`config.mk`:
```
export PLATFORM = asap7
export DESIGN_NAME = bus_source_arbiter_flat
export DESIGN_NICKNAME = d
export VERILOG_FILES = /design/src/rtl/bus_source_arbiter_if.sv /design/src/rtl/bus_source_arbiter.sv /design/src/flat_wrapper.sv
export SDC_FILE = /design/constraint.sdc
export NUM_CORES = 1
export LEC_CHECK = 0
export ABC_AREA = 1
export BUFFER_PORTS_ARGS = -buffer_cell BUFx3_ASAP7_75t_R
export CAP_MARGIN = 25
export CORE_AREA = 1 1 15.1 15.3
export CORNER = BC
export DETAILED_ROUTE_END_ITERATION = 10
export DIE_AREA = 0 0 16.1 16.3
export PLACE_DENSITY = 0.69
export SYNTH_ARGS = -nofsm -noshare
export SYNTH_HDL_FRONTEND = slang
export SYNTH_SLANG_ARGS = --single-unit
export TNS_END_PERCENT = 10
```
`constraint.sdc`:
```
# times in ps, capacitances in fF
create_clock -name clock -period 650 [get_ports clock]
set_input_delay 65 -clock clock [delete_from_list [all_inputs] [get_ports clock]]
set_output_delay 65 -clock clock [all_outputs]
set_load 10 [all_outputs]
```
`src/rtl/bus_source_arbiter_if.sv`:
```
// Handshake bundle between the control unit (master) and the bus source arbiter (slave).
// The conflict_cnt wire exists only when BUS_ARB_CONFLICT_CNT_EN is defined.
interface bus_source_arbiter_if #(
    parameter int NUM_SRC = 24,
    parameter int SEL_W   = 5,
    parameter int CNT_W   = 16
);
    logic [NUM_SRC-1:0] src_req;
    logic               rr_mode;
    logic               lock;
    logic [SEL_W-1:0]   bus_sel;
    logic               bus_valid;
    logic               conflict;
`ifdef BUS_ARB_CONFLICT_CNT_EN
    logic [CNT_W-1:0]   conflict_cnt;
`endif

`ifdef BUS_ARB_CONFLICT_CNT_EN
    modport master (
        output src_req, rr_mode, lock,
        input  bus_sel, bus_valid, conflict, conflict_cnt
    );
    modport slave (
        input  src_req, rr_mode, lock,
        output bus_sel, bus_valid, conflict, conflict_cnt
    );
`else
    modport master (
        output src_req, rr_mode, lock,
        input  bus_sel, bus_valid, conflict
    );
    modport slave (
        input  src_req, rr_mode, lock,
        output bus_sel, bus_valid, conflict
    );
`endif
endinterface

```
`src/rtl/bus_source_arbiter.sv`:
```
// Registered fixed-priority / round-robin source selector for the shared-bus mux, with grant lock.
// Optional saturating conflict counter enabled by BUS_ARB_CONFLICT_CNT_EN.
module bus_source_arbiter #(
    parameter int NUM_SRC = 24,
    parameter int SEL_W   = 5,
    parameter int CNT_W   = 16
) (
    input logic                   clock,
    input logic                   clear,
    bus_source_arbiter_if.slave   bus
);
    localparam logic [SEL_W-1:0] LAST_IDX = SEL_W'(NUM_SRC - 1);

    logic [SEL_W-1:0] bus_sel_q, bus_sel_d;
    logic             bus_valid_q, bus_valid_d;
    logic             conflict_q, conflict_d;
    logic [SEL_W-1:0] ptr_q, ptr_d;
    logic [SEL_W-1:0] fp_sel_s;
    logic [SEL_W-1:0] rr_sel_s;
    logic             rr_found_s;
    logic [SEL_W-1:0] rr_ptr_next_s;
    logic             multi_req_s;
    logic             locked_s;

    // Position k of the downward, wrapping scan that starts at p.
    function automatic logic [SEL_W-1:0] scan_idx(input logic [SEL_W-1:0] p, input int k);
        logic [SEL_W-1:0] k_s;
        k_s = SEL_W'(k);
        return (p >= k_s) ? (p - k_s) : (p + SEL_W'(NUM_SRC) - k_s);
    endfunction

    // Fixed priority: the last (highest) set index wins.
    always_comb begin
        fp_sel_s = {SEL_W{1'b0}};
        for (int i = 0; i < NUM_SRC; i++) begin
            fp_sel_s = bus.src_req[SEL_W'(i)] ? SEL_W'(i) : fp_sel_s;
        end
    end

    // Round-robin: first set bit scanning ptr, ptr-1, ..., wrapping to NUM_SRC-1.
    always_comb begin
        rr_sel_s   = {SEL_W{1'b0}};
        rr_found_s = 1'b0;
        for (int k = 0; k < NUM_SRC; k++) begin
            rr_sel_s   = (!rr_found_s && bus.src_req[scan_idx(ptr_q, k)]) ? scan_idx(ptr_q, k) : rr_sel_s;
            rr_found_s = rr_found_s | bus.src_req[scan_idx(ptr_q, k)];
        end
        rr_ptr_next_s = (rr_sel_s == {SEL_W{1'b0}}) ? LAST_IDX : (rr_sel_s - SEL_W'(1));
    end

    assign multi_req_s = |(bus.src_req & (bus.src_req - {{(NUM_SRC-1){1'b0}}, 1'b1}));
    assign locked_s    = bus.lock & bus_valid_q;

    // Next-state selection: locked hold, idle, or a fresh grant.
    always_comb begin
        bus_sel_d   = bus_sel_q;
        bus_valid_d = bus_valid_q;
        conflict_d  = 1'b0;
        ptr_d       = ptr_q;
        if (locked_s) begin
            conflict_d = 1'b0;
        end else if (bus.src_req == {NUM_SRC{1'b0}}) begin
            bus_valid_d = 1'b0;
        end else begin
            bus_sel_d   = bus.rr_mode ? rr_sel_s : fp_sel_s;
            bus_valid_d = 1'b1;
            conflict_d  = multi_req_s;
            ptr_d       = bus.rr_mode ? rr_ptr_next_s : ptr_q;
        end
    end

    // Grant state registers with synchronous clear.
    always_ff @(posedge clock) begin
        if (clear) begin
            bus_sel_q   <= {SEL_W{1'b0}};
            bus_valid_q <= 1'b0;
            conflict_q  <= 1'b0;
            ptr_q       <= LAST_IDX;
        end else begin
            bus_sel_q   <= bus_sel_d;
            bus_valid_q <= bus_valid_d;
            conflict_q  <= conflict_d;
            ptr_q       <= ptr_d;
        end
    end

    assign bus.bus_sel   = bus_sel_q;
    assign bus.bus_valid = bus_valid_q;
    assign bus.conflict  = conflict_q;

`ifdef BUS_ARB_CONFLICT_CNT_EN
    logic [CNT_W-1:0] conflict_cnt_q, conflict_cnt_d;

    // Saturating count of edges that load conflict with 1.
    always_comb begin
        if (conflict_d && (conflict_cnt_q != {CNT_W{1'b1}})) begin
            conflict_cnt_d = conflict_cnt_q + CNT_W'(1);
        end else begin
            conflict_cnt_d = conflict_cnt_q;
        end
    end

    // Counter register, cleared only by clear.
    always_ff @(posedge clock) begin
        if (clear) begin
            conflict_cnt_q <= {CNT_W{1'b0}};
        end else begin
            conflict_cnt_q <= conflict_cnt_d;
        end
    end

    assign bus.conflict_cnt = conflict_cnt_q;
`endif
endmodule
```
`src/flat_wrapper.sv`:
```
// flat-port wrapper written by rule: the top's interface ports become plain ports
module bus_source_arbiter_flat 
#(
    parameter int NUM_SRC = 24,
    parameter int SEL_W   = 5,
    parameter int CNT_W   = 16
)
  (clock, clear, bus_src_req, bus_rr_mode, bus_lock, bus_bus_sel, bus_bus_valid, bus_conflict);
  bus_source_arbiter_if #(.NUM_SRC(NUM_SRC), .SEL_W(SEL_W), .CNT_W(CNT_W)) bus_i ();
  input logic clock;
  input logic clear;
  input wire logic [$bits(bus_i.src_req)-1:0] bus_src_req;
  input wire logic [$bits(bus_i.rr_mode)-1:0] bus_rr_mode;
  input wire logic [$bits(bus_i.lock)-1:0] bus_lock;
  output wire logic [$bits(bus_i.bus_sel)-1:0] bus_bus_sel;
  output wire logic [$bits(bus_i.bus_valid)-1:0] bus_bus_valid;
  output wire logic [$bits(bus_i.conflict)-1:0] bus_conflict;
  assign bus_i.src_req = bus_src_req;
  assign bus_i.rr_mode = bus_rr_mode;
  assign bus_i.lock = bus_lock;
  assign bus_bus_sel = bus_i.bus_sel;
  assign bus_bus_valid = bus_i.bus_valid;
  assign bus_conflict = bus_i.conflict;
  bus_source_arbiter #(.NUM_SRC(NUM_SRC), .SEL_W(SEL_W), .CNT_W(CNT_W)) u_core (.clock(clock), .clear(clear), .bus(bus_i));
endmodule
```
==> results.yml <==
outcome:
  status: "completed"
final_layout:
  fillerInstances: 1141
  drive_above_1_share_pct: 17.7
  layout.nets: 969
  diodes: 0
  area_growth_pct: 4.09
worst_setup_path:
  cp_max_fo: 13
  start_kind: "flop"
  required_ps: 680
  worst_setup_path_end_kind: "flop"
  arrival_ps: 613
  crit_type: "flop to flop"
timing:
  final_hold_viol_count: 0
  rsz0062_at_grt: "no"
  worstMarginPinSlew_ps: 112
  max_freq_mhz: 1720
  tns_ps: 0
  maxSlewViolCount: 0
  slew-limit-headroom_pct: 65.1
  fin_crit_sh_pct: 89.7
  finClkSkew_ps: 1.49
  setup_violations: 0
  layout_min_cycle_time_ps: 583
clocking:
  clk_latency_ps: 37
  cts_max_level: 1
  cts_buffers: 3
  clockBufferDepth: 2
  cts-resized-gates: 0
  cts.sinks: 12
  cts-root-buf: "BUFx4"
  cts_setup_buffers: 0
  clk_pin_slew_ps: 14
  tritoncts: "done"
  postCtsHoldBufs: 0
drt:
  dr.pass1.iters: 4
  vias: 7472
  drc: 0
  wl_m4_um: 236
  wl_per_cell_um: 2.13
  drtIter0Drc: 199
  wl_m2_um: 855
  totalWireLength_mm: 2.22
  final_antenna_net_count: 0
  vias_per_cell: 7.16
  m3_length_mm: 1.10
global_route:
  grt_pass1_wl_mm: 3.44
  grt_use_total_pct: 10.2
  grt_pass1_vias: 6654
  grt_max_degree: 31
  grt_overflow_total: 0
logic_synthesis:
  synth_fa_ha_area_share_pct: 0.143
  yosysMostFrequentCell: "NOR2x1"
  yosysWarnings: 1
  seq_area_frac_synth_pct: 3.82
  synth_top_area_share_pct: 15.6
  ys_seq_elements: 12
  netlist_area_um2: 91.6
  yosys.area.top_type: "NOR2x1"
  async_flop_share_pct: 0
  synth_comb_area_leader: "simple AND/OR/NAND/NOR gates"
  synth_xor_xnor_area_share_pct: 1.78
  syn-num-nets: 953
  ys_types: 42
  synth_compound_area_share_pct: 26.4
  synth.area.top_cells: "NOR2x1, NAND2x1, AOI21x1"
  synth_ff_type: "DFFHQNx1"
  synth-simple-area-share_pct: 56.4
  synth_common_cells: "NOR2x1, NAND2x1, INVx1, AO21x1, AOI21x1"
  synth.avg_cell_area_um2: 0.0990
  syn_inst: 925
placed_design:
  numPortBuffers: 34
  gp_congestion: 0.629
  hpwlAfterDp_mm: 1.94
floorplan:
  die_h_um: 16.3
  die_area_um2: 262
  num_io_pins: 35
  core_um2: 197
  initial_utilization_pct: 46.4
  die_w_um: 16.1
  rows: 52
run:
  maxCapViolations: 0
min_path:
  hp-class: "input port to flop"
[stage by stage]
step	cells	hold slack, ps	worst slack [ps]	cell area [um2]	util, %
2_1_floorplan	925	50.8	164	91.6	-
3_5_place_dp	1040	48.7	67.6	94.9	48.1
5_1_grt	1044	39.9	37.7	95.3	48.4
4_1_cts	1044	39.9	71.5	95.3	48.4
6_report	1044	39.6	67.0	95.3	48.4
3_3_place_gp	1040	48.5	72.1	94.9	48.1
[final cells by class]
| type | instances | area [um2] | share of cell area [%] |
|---|---|---|---|
| clock buffer | 4 | 0.423 | 0.444 |
| inverter | 151 | 6.88 | 7.22 |
| multi-input combinational | 729 | 77.6 | 81.4 |
| sequential | 12 | 3.50 | 3.67 |
| tap | 104 | 3.03 | 3.18 |
| timing repair buffer | 44 | 3.85 | 4.04 |
[kinds of logic (layout without fill, tap and decap cells)]
| group | count (synthesis) | count (layout) |
|---|---|---|
| AO/OA/AOI/OAI | 226 | 226 |
| XOR/XNOR | 10 | 10 |
| adder cells (fa/ha/maj) | 1 | 1 |
| buffers and inverters | 184 | 199 |
| flip-flops | 12 | 12 |
| AND/OR/NAND/NOR | 492 | 492 |
[state kept, by name, summed over array words and instances, names as in the netlist]
signal,cells
u_core.bus.bus_sel,5
u_core.ptr_q,5
u_core.bus.bus_valid,1
u_core.bus.conflict,1
[path summary, 6_finish.rpt]
path	from	endpoint	slack, ps	depth (start not counted)
worst min-delay path	clear	u_core.bus.bus_sel[1]	40	2
worst max-delay path	u_core.ptr_q[1]	u_core.ptr_q[4]	67	26
worst max register to register	u_core.ptr_q[1]	u_core.ptr_q[4]	67	26
worst min register to register	u_core.bus.bus_sel[1]	u_core.bus.bus_sel[1]	49	3
[routing by layer]
layer  share of wire, %  track usage [%]
M2                   39             25.3
M3                   50             21.4
M4                   11             1.26
M5                  1.3            0.954
M6                    0                0
M7                    0                0
[worst max-delay path, stage by stage, from the launching register on]
cell and delay [ps]:
DFFHQNx1 57, BUFx3 37, NOR2x1 24, NAND2x1 17, NAND2x2 34, INVx2 28
OA21x2 21, AO21x1 23, AND2x2 19, INVx1 5, AO21x2 22, INVx1 13
NAND3x1 17, NOR3x1 20, NAND3x1 17, NOR3x1 18, NAND3x1 21, NOR3x1 20
NAND3x1 27, NOR2x2 18, NAND3x1 21, NAND2x1 14, NAND2x2 21, NAND3x2 12
NOR3x1 14, NOR2x1 11, OAI21x1 10
[cells in the final DEF (no fill, tap or decap), types with 3 or more instances in the layout]
cell      count
AND2x2       34
AND3x1       25
AND4x1        3
AND5x1        4
AO21x1       68
AOI21x1      65
BUFx3        44
BUFx4         3
DFFHQNx1     12
INVx1       140
INVx2         8
NAND2x1     152
NAND2x2       9
NAND3x1      39
NAND3x2       6
NOR2x1      163
NOR2x2        6
NOR3x1       30
NOR3x2        6
OA211x2       5
OA21x2       26
OAI21x1      53
OR2x2         3
OR3x1         6
OR4x1         5
XOR2x2        6
Power is not shown: default switching activity piles up to over one toggle a cycle in this logic, so the estimate is an artifact.
